--- src/rtl/rs_alloc_ctrl.sv ---
// Reservation-station occupancy controller: tracks busy entries and hands free entries
// to dispatch slots, lowest index first and strictly in slot order.
module rs_alloc_ctrl #(
  parameter int unsigned RS_DEPTH       = 64,
  parameter int unsigned DISPATCH_WIDTH = 2,
  parameter int unsigned CNT_W          = $clog2(RS_DEPTH + 1),
  parameter int unsigned CAP_W          = $clog2(DISPATCH_WIDTH + 1)
) (
  input  logic                                     clock,
  input  logic                                     reset,
  input  logic                                     flush,
  input  logic [DISPATCH_WIDTH-1:0]                disp_valid_vec,
  output logic [DISPATCH_WIDTH-1:0][RS_DEPTH-1:0]  disp_grant_vec,
  output logic [DISPATCH_WIDTH-1:0]                disp_accept_vec,
  input  logic [RS_DEPTH-1:0]                      issue_release_vec,
  output logic [RS_DEPTH-1:0]                      busy_vec,
  output logic [CNT_W-1:0]                         free_count,
  output logic [CAP_W-1:0]                         free_slots,
  output logic                                     full
);

  logic [RS_DEPTH-1:0] busy_q, busy_d;
  logic [CNT_W-1:0]    free_q, free_d;
  logic [RS_DEPTH-1:0] grant_any;
  logic [CNT_W-1:0]    acc_cnt, rel_cnt;

  // A slot that finds no free entry blocks every higher slot for the rest of the cycle.
  always_comb begin : slot_scan
    logic [RS_DEPTH-1:0] mask;
    logic                blocked;
    logic                found;
    mask            = busy_q;
    blocked         = flush;
    found           = 1'b0;
    disp_grant_vec  = '0;
    disp_accept_vec = '0;
    grant_any       = '0;
    for (int i = 0; i < DISPATCH_WIDTH; i++) begin
      found = 1'b0;
      if (disp_valid_vec[i] && !blocked) begin
        for (int j = 0; j < RS_DEPTH; j++) begin
          if (!found && !mask[j]) begin
            disp_grant_vec[i][j] = 1'b1;
            found                = 1'b1;
          end
        end
        if (found) begin
          disp_accept_vec[i] = 1'b1;
          mask               = mask | disp_grant_vec[i];
          grant_any          = grant_any | disp_grant_vec[i];
        end else begin
          blocked = 1'b1;
        end
      end
    end
  end

  always_comb begin
    acc_cnt = '0;
    rel_cnt = '0;
    for (int i = 0; i < DISPATCH_WIDTH; i++) begin
      acc_cnt = acc_cnt + CNT_W'(disp_accept_vec[i]);
    end
    // Releases of idle entries are ignored, so only busy ones add back to the count.
    for (int j = 0; j < RS_DEPTH; j++) begin
      rel_cnt = rel_cnt + CNT_W'(issue_release_vec[j] & busy_q[j]);
    end
  end

  always_comb begin
    if (flush) begin
      busy_d = '0;
      free_d = CNT_W'(RS_DEPTH);
    end else begin
      busy_d = (busy_q | grant_any) & ~issue_release_vec;
      free_d = free_q - acc_cnt + rel_cnt;
    end
  end

  always_ff @(posedge clock) begin
    if (reset) begin
      busy_q <= '0;
      free_q <= CNT_W'(RS_DEPTH);
    end else begin
      busy_q <= busy_d;
      free_q <= free_d;
    end
  end

  assign busy_vec   = busy_q;
  assign free_count = free_q;
  assign free_slots = (free_q < CNT_W'(DISPATCH_WIDTH)) ? CAP_W'(free_q)
                                                        : CAP_W'(DISPATCH_WIDTH);
  assign full       = (free_q == '0);

endmodule

--- config.mk ---
export PLATFORM = asap7
export DESIGN_NAME = rs_alloc_ctrl
export DESIGN_NICKNAME = d
export VERILOG_FILES = /design/src/rtl/rs_alloc_ctrl.sv
export SDC_FILE = /design/constraint.sdc
export NUM_CORES = 1
export LEC_CHECK = 0
export BUFFER_PORTS_ARGS = -buffer_cell BUFx4_ASAP7_75t_R
export CORE_UTILIZATION = 51
export CORNER = TC
export DETAILED_ROUTE_END_ITERATION = 10
export PLACE_DENSITY = 0.79
export SLEW_MARGIN = 20
export SYNTH_ARGS = -nofsm -noshare
export SYNTH_HDL_FRONTEND = slang
export SYNTH_SLANG_ARGS = --single-unit
--- constraint.sdc ---
# times in ps, capacitances in fF
create_clock -name clock -period 1560 [get_ports clock]
set_input_delay 78 -clock clock [delete_from_list [all_inputs] [get_ports clock]]
set_output_delay 78 -clock clock [all_outputs]
set_load 3 [all_outputs]
Word level (Yosys, flattened, before mapping)
Index checks and enable logic that the tools add are counted.
{"block": "word_totals", "regBits": 71, "in_bits": 69, "output_inout_bits": 204, "wordCells": 1045}
{"block": "op_classes", "add_sub_neg": 66, "n_lt_le_gt_ge": 1, "mux": 523, "bitwise_logic": 69, "reduce_logical": 384}
{"cell": "$mux 1", "count": 514}
{"cell": "$mux 64", "count": 8}
{"cell": "$add 7x1->7", "count": 57}
{"cell": "$logic_not 1->1", "count": 254}
{"cell": "$or 64x64->64", "count": 3}
{"cell": "$logic_and 1x1->1", "count": 128}
{"cell": "$and 1x1->1", "count": 64}
{"cell": "$and 64x64->64", "count": 1}
{"cell": "$not 64->64", "count": 1}
{"cell": "$add 6x1->7", "count": 1}
{"cell": "$add 7x7->7", "count": 1}
{"cell": "$logic_not 7->1", "count": 1}
{"cell": "$lt 7x2->1 const B", "count": 1}
{"cell": "$sub 7x2->7", "count": 1}
{"cell": "$add 5x1->6", "count": 1}
{"cell": "$add 4x1->5", "count": 1}
{"cell": "$add 1x1->2", "count": 2}
{"cell": "$add 3x1->4", "count": 1}
{"cell": "$add 2x1->3", "count": 1}
{"cell": "$mux 2", "count": 1}
{"cell": "$reduce_or 2->1", "count": 1}

Logic depth before layout (Yosys ltp)
Gate-level depths: netlist (run 1).
{"block": "logic_depth", "depth_word": 517, "depth_mapped": 39}

Worst setup path after synthesis (run 1)
OpenSTA, ideal clock, no wires.
{"block": "synth_path", "kind": "register -> register", "start": "reg busy_q[6] (netlist: busy_vec[6])", "end": "reg free_q[6] (netlist: free_count[6])", "t_arrival_ps": 1245.5, "setup_slack_ps": 293.6, "stages_incl_launch_ff": 38, "path_buffers": 3, "cell_sequence": "DFFHQNx1 > BUFx6f > OR4x2 > OR5x2 > OR5x1 > BUFx6f > OA31x2 > OR2x2 > OR5x1 > OR5x1 > OA31x2 > BUFx6f > FAx1 > INVx1 > FAx1 > FAx1 > INVx1 > FAx1 > (+2 left out) > INVx1 > FAx1 > INVx1 > FAx1 > INVx1 > FAx1 > INVx1 > FAx1 > INVx1 > FAx1 > MAJx2 > AO21x1 > OAI21x1 > OA21x2 > AO21x1 > AO22x1 > XNOR2x2 > NAND2x1"}
{"element": "start, declared", "line_no": "22", "text": "logic [RS_DEPTH-1:0] busy_q, busy_d;"}
{"element": "start signal, assigned", "line_no": "85", "text": "busy_q <= busy_d;"}
{"element": "end signal, assigned", "line_no": "83", "text": "free_q <= CNT_W'(RS_DEPTH);"}
{"element": "end signal, assigned", "line_no": "86", "text": "free_q <= free_d;"}
{"element": "end, declared", "line_no": "23", "text": "logic [CNT_W-1:0] free_q, free_d;"}

==> reports/metrics.yaml, run 1 <==
status: "complete, no violations"
cts_tree: "built"
ys_types: 44
dr.pass1.iters: 6
synthXorXnorAreaFrac_pct: 3.49
setup_viol: 0
cpMostUsedCell: "FAx1"
synth_adder_area_share_pct: 11.3
start_util_pct: 51.8
routedWlPerCell_um: 2.43
tns_ps: 0
syn-num-nets: 1283
period_needed_ps: 1365
cp_max_fo: 13
nets: 1506
die_w_um: 17.6
cts_sinks: 71
vdd_drop_max_uv: 358
power_density_nw_per_um2: 804
vias: 11600
cts_root_buf: "BUFx4"
ys.flop_type: "DFFHQNx1"
cp_slowest_stage_delay_ps: 93
dieArea_um2: 309
dr.first_iter.drc_count: 259
cts_resized: 0
syn_area_per_cell_um2: 0.107
synthToLayoutAreaGrowth_pct: 22.3
path_class: "flip-flop to flip-flop"
yosys_warnings: 1
cts_setup_buffers: 0
rsz0062_at_grt: "false"
async_flop_share_pct: 0
drive_gt1_share_pct: 41.1
hold_viol_final: 0
worst_slew_pin_slew_ps: 159
gp_congestion: 0.631
fmaxAchievable_ghz: 0.733
overflow: 0
hp-class: "primary input to flip-flop"
track_usage_pct: 14.0
fin_skew_ps: 5.74
grt_pass1_vias: 10500
syn_inst: 1155
synthSimpleGateAreaFrac_pct: 40.7
ys_seq_elements: 71
viasPerCell: 7.75
grt_pass1_wl_um: 5450
io_buffers: 272
synth_compound_area_share_pct: 15.1
drc: 0
clk_pin_slew_ps: 26
drv_slew: 0
cts_hold_buf: 0
dp_cells: 1481
relSlewSlack_pct: 50.5
die_h_um: 17.6
cp-start-kind: "flip-flop"
crit_slowest_cell: "DFFHQNx1"
syn_area_um2: 124
synth_comb_area_leader: "simple AND/OR/NAND/NOR gates"
ant_nets: 0
mostFrequentLayoutCells: "BUFx4 (281), INVx1 (231), AND2x2 (115), AND3x1 (115), DFFHQNx1 (71)"
fin_crit_sh_pct: 87.5
place_hpwl_um: 2990
cp-end-kind: "flip-flop"
stdcell_count: 1497
cp.arrival_ps: 1416
grt_max_degree: 51
final_common_cell: "BUFx4"
p_leak_nw: 169
fp-row-count: 57
clkLatencyLatePin_ps: 67
drt_wl_total_um: 3630
coreArea_um2: 239
antenna_cells: 0
yosysSeqAreaShare_pct: 16.7
numCtsBuffers: 9
ios: 273
h-tree-depth: 3
drv_cap: 0
worst_ep_required_time_ps: 1611
cts_max_path_buffers: 2
state kept, by name, summed over array words and instances, names as in the netlist:
name and count:
busy_vec 64, free_count 7
cell usage after synthesis (8+ instances only):
library cell    n  share of area [%]
XNOR2x2        17                2.2
AND5x1         12                1.1
OR4x1          23                1.9
BUFx6f          9                1.1
BUFx2          39                2.3
MAJx2          15                1.6
AO21x1         32                2.3
AND2x2        115                8.1
BUFx3          13               0.92
XOR2x2         10                1.3
DFFHQNx1       71                 17
OR2x2          31                2.2
NOR3x1          8                1.0
NOR2x1         46                3.2
OA211x2        37                3.5
OA21x2         25                2.1
AOI211x1       16                2.3
NAND2x1        32                2.3
INVx1         231                8.1
OAI21x1        20                1.9
AND4x1         44                3.6
OR3x1          68                4.8
AND3x1        115                8.1
OR5x1          17                1.6
FAx1           59                9.7
critical path: cells and delay by family, from the launching register on:
family / cells / cell delay [ps]
AOI/OAI and AO/OA: 7 / 194
xor gates and xnor gates: 1 / 28
adders and majority gates: 11 / 501
buffers and inverters: 8 / 162
DFF: 1 / 93
and+or+nand+nor: 7 / 362
where the power goes:
part           internal (mW)  total [mW]  leakage [nW]  switching [mW]
clock                 0.0217      0.0430          2.41          0.0212
combinational         0.0119      0.0242           151          0.0122
sequential            0.0541      0.0547          15.5        0.000583
total                 0.0877       0.122           169          0.0340
area by class of cell:
cell class	instances	area (µm²)
Tap cell	114	3.32
Inverter	231	10.1
Sequential cell	71	20.7
Timing Repair Buffer	275	28.0
Multi-Input combinational cell	790	87.5
Fill cell	1328	87.7
Clock buffer	15	1.85
Clock inverter	1	0.0729
per-layer routing:
layer	vias up	global-route usage, %	wire [µm]
M6	0	0	0
M5	2	4.17	169
M3	1083	28.2	1750
M7	-	0	0
M2	6099	31.1	1190
M1	4205	-	-
M4	210	4.63	522
cells by family (layout without fill, tap and decap cells):
family                   after synthesis  after routing
AND/OR/NAND/NOR                      535            535
buffers and inverters                294            522
AO/OA/AOI/OAI                        154            154
adder cells (fa/ha/maj)               74             74
flip-flops                            71             71
XOR/XNOR                              27             27
final timing paths:
check | start | endpoint | slack, ps | cells past startpoint
setup / recovery | busy_vec[4] | free_count[6] | 195 | 34
hold / removal | issue_release_vec[25] | busy_vec[25] | 23 | 2
hold reg to reg | busy_vec[21] | busy_vec[21] | 87 | 2
setup reg to reg | busy_vec[4] | free_count[6] | 195 | 34
through the flow:
stage	total power, mW	setup WS, ps	hold WS, ps	area (µm²)	util, %
detailed placement	0.0812	200	85.3	150	62.5
global route	0.124	126	21.0	152	63.3
finish	0.122	195	22.9	152	63.3
CTS	0.122	196	23.0	152	63.3
floorplan	0.0733	294	73.7	124	-
global placement	0.0810	244	85.5	150	62.5
(Power assumes the default switching activity.)
==> inputs of run 2 (changes only) <==
Clock period 1560 ps to 1330 ps, I/O delays scaled along.
==> run 2 against run 1 <==
Net effect:
- global-route usage decreased by 0.078 points
- clock-buffer cell count decreased by 1
- final cell count increased by 3.7%
- critical path depth increased by 1
- worst hold slack got worse by 11 ps
- largest cell class unchanged
- utilization increased by 2.1 points
==> reports/metrics.yaml, run 2 (same netlist as run 1, synthesis figures left out) <==
multi_input_area_um2: 87.8
largest_register_ff_count: 64
power.total_uw: 135
cp_max_fo: 9
r2r_cells: 35
reg2reg_slack_ps: 37
gp_congestion: 0.620
power_density_nw_per_um2: 862
dr.pass1.iters: 4
ant_nets: 0
antenna_cells: 0
dr.first_iter.drc_count: 270
p_leak_nw: 181
h-tree-depth: 3
coreArea_um2: 239
rsz0062_at_grt: "true"
drv_cap: 0
m4_length_um: 544
ios: 273
start_util_pct: 51.8
worst_slew_pin_slew_ps: 185
fp-row-count: 57
r2r_end: "free_count[6]"
clk_pin_slew_ps: 23
dieArea_um2: 309
setup_viol: 0
die_w_um: 17.6
vdd_drop_max_uv: 423
synthToLayoutAreaGrowth_pct: 26.4
drc: 0
final_common_cell: "BUFx4"
reg2reg_from: "busy_vec[8]"
nFillCells: 1335
nets: 1563
period_needed_ps: 1293
wl_m2_um: 1190
holdWs_ps: 11.7
numCtsBuffers: 9
cp_slowest_stage_delay_ps: 69
cp.arrival_ps: 1342
fin_crit_sh_pct: 97.2
place_hpwl_um: 3000
crit_slowest_cell: "FAx1"
worst_ep_required_time_ps: 1379
relSlewSlack_pct: 42.1
vias: 11700
hold_start: "issue_release_vec[11]"
cts_sinks: 71
cts_max_path_buffers: 2
whs_path_depth: 2
drive_gt1_share_pct: 44.6
tns_ps: 0
dp_cells: 1493
grt_pass1_vias: 10600
clkLatencyLatePin_ps: 66
grt_pass1_wl_um: 5460
hold_viol_final: 0
cts_tree: "built"
die_h_um: 17.6
drt_wl_total_um: 3650
fmaxAchievable_ghz: 0.774
hp-class: "primary input to flip-flop"
register_area_um2: 20.8
status: "complete, no violations"
io_buffers: 272
fin_skew_ps: 4.55
overflow: 0
cts_root_buf: "BUFx4"
routedWlPerCell_um: 2.35
wl_m3_um: 1750
path_class: "flip-flop to flip-flop"
viasPerCell: 7.57
cp-end-kind: "flip-flop"
min_to: "busy_vec[11]"
cpMostUsedCell: "FAx1"
grt_max_degree: 36
mostFrequentLayoutCells: "BUFx4 (281), INVx1 (231), AND2x2 (115), AND3x1 (115), OR3x1 (64)"
stdcell_count: 1552
track_usage_pct: 13.9
drv_slew: 0
cp-start-kind: "flip-flop"
run 2: layout make-up:
class	count	share of cell area [%]
Multi-Input combinational cell	790	56.0
Timing Repair Buffer	332	21.1
Sequential cell	71	13.3
Inverter	231	6.45
Tap cell	114	2.12
Clock buffer	14	0.958
run 2: where the power goes:
group | internal (mW) | switching [mW]
clock network | 0.0195 | 0.0228
registers | 0.0635 | 0.000611
logic | 0.0142 | 0.0143
run 2: through the flow:
step / area, µm² / worst slack (ps) / util [%]
2_1_floorplan: 124 / 63.6 / -
3_3_place_gp: 151 / 30.9 / 63.0
3_5_place_dp: 151 / 2.00 / 63.0
4_1_cts: 152 / 3.32 / 63.6
5_1_grt: 157 / -17.7 / 65.5
6_report: 157 / 37.2 / 65.5
run 2: critical path, delay by kind of cell, from the launching register on:
| family | cells | cell delay [ps] |
|---|---|---|
| AND/OR/NAND/NOR | 7 | 296 |
| buffers and inverters | 9 | 186 |
| adder cells (fa/ha/maj) | 11 | 505 |
| XOR/XNOR | 1 | 27 |
| AO/OA/AOI/OAI | 7 | 187 |
| flip-flops | 1 | 69 |
run 2: worst max path at each step:
stage	to	slack, ps	start	depth (start not counted)
after floorplan	free_count[6]	64	busy_vec[6]	37
after global placement	free_count[6]	31	disp_valid_vec[0]	35
after detailed placement	free_count[6]	2	disp_valid_vec[0]	35
after CTS	free_count[6]	3	busy_vec[10]	34
after global routing	free_count[6]	-18	busy_vec[8]	34
final	free_count[6]	37	busy_vec[8]	35
run 2: repair_timing:
item                                   CTS  global route
gates resized for setup                  0            17
hold buffers                             0             0
setup buffers                            0            45
setup endpoints to repair                0             1
endpoints found under the hold margin    0             0
run 2: routing by layer:
| metal | share of wire [%] | vias up | track usage [%] |
|---|---|---|---|
| M7 | 0 | - | 0 |
| M6 | 0 | 0 | 0 |
| M5 | 4.6 | 0 | 3.89 |
| M4 | 15 | 200 | 5.13 |
| M3 | 48 | 1118 | 27.5 |
| M2 | 33 | 6111 | 31.4 |
| M1 | - | 4314 | - |
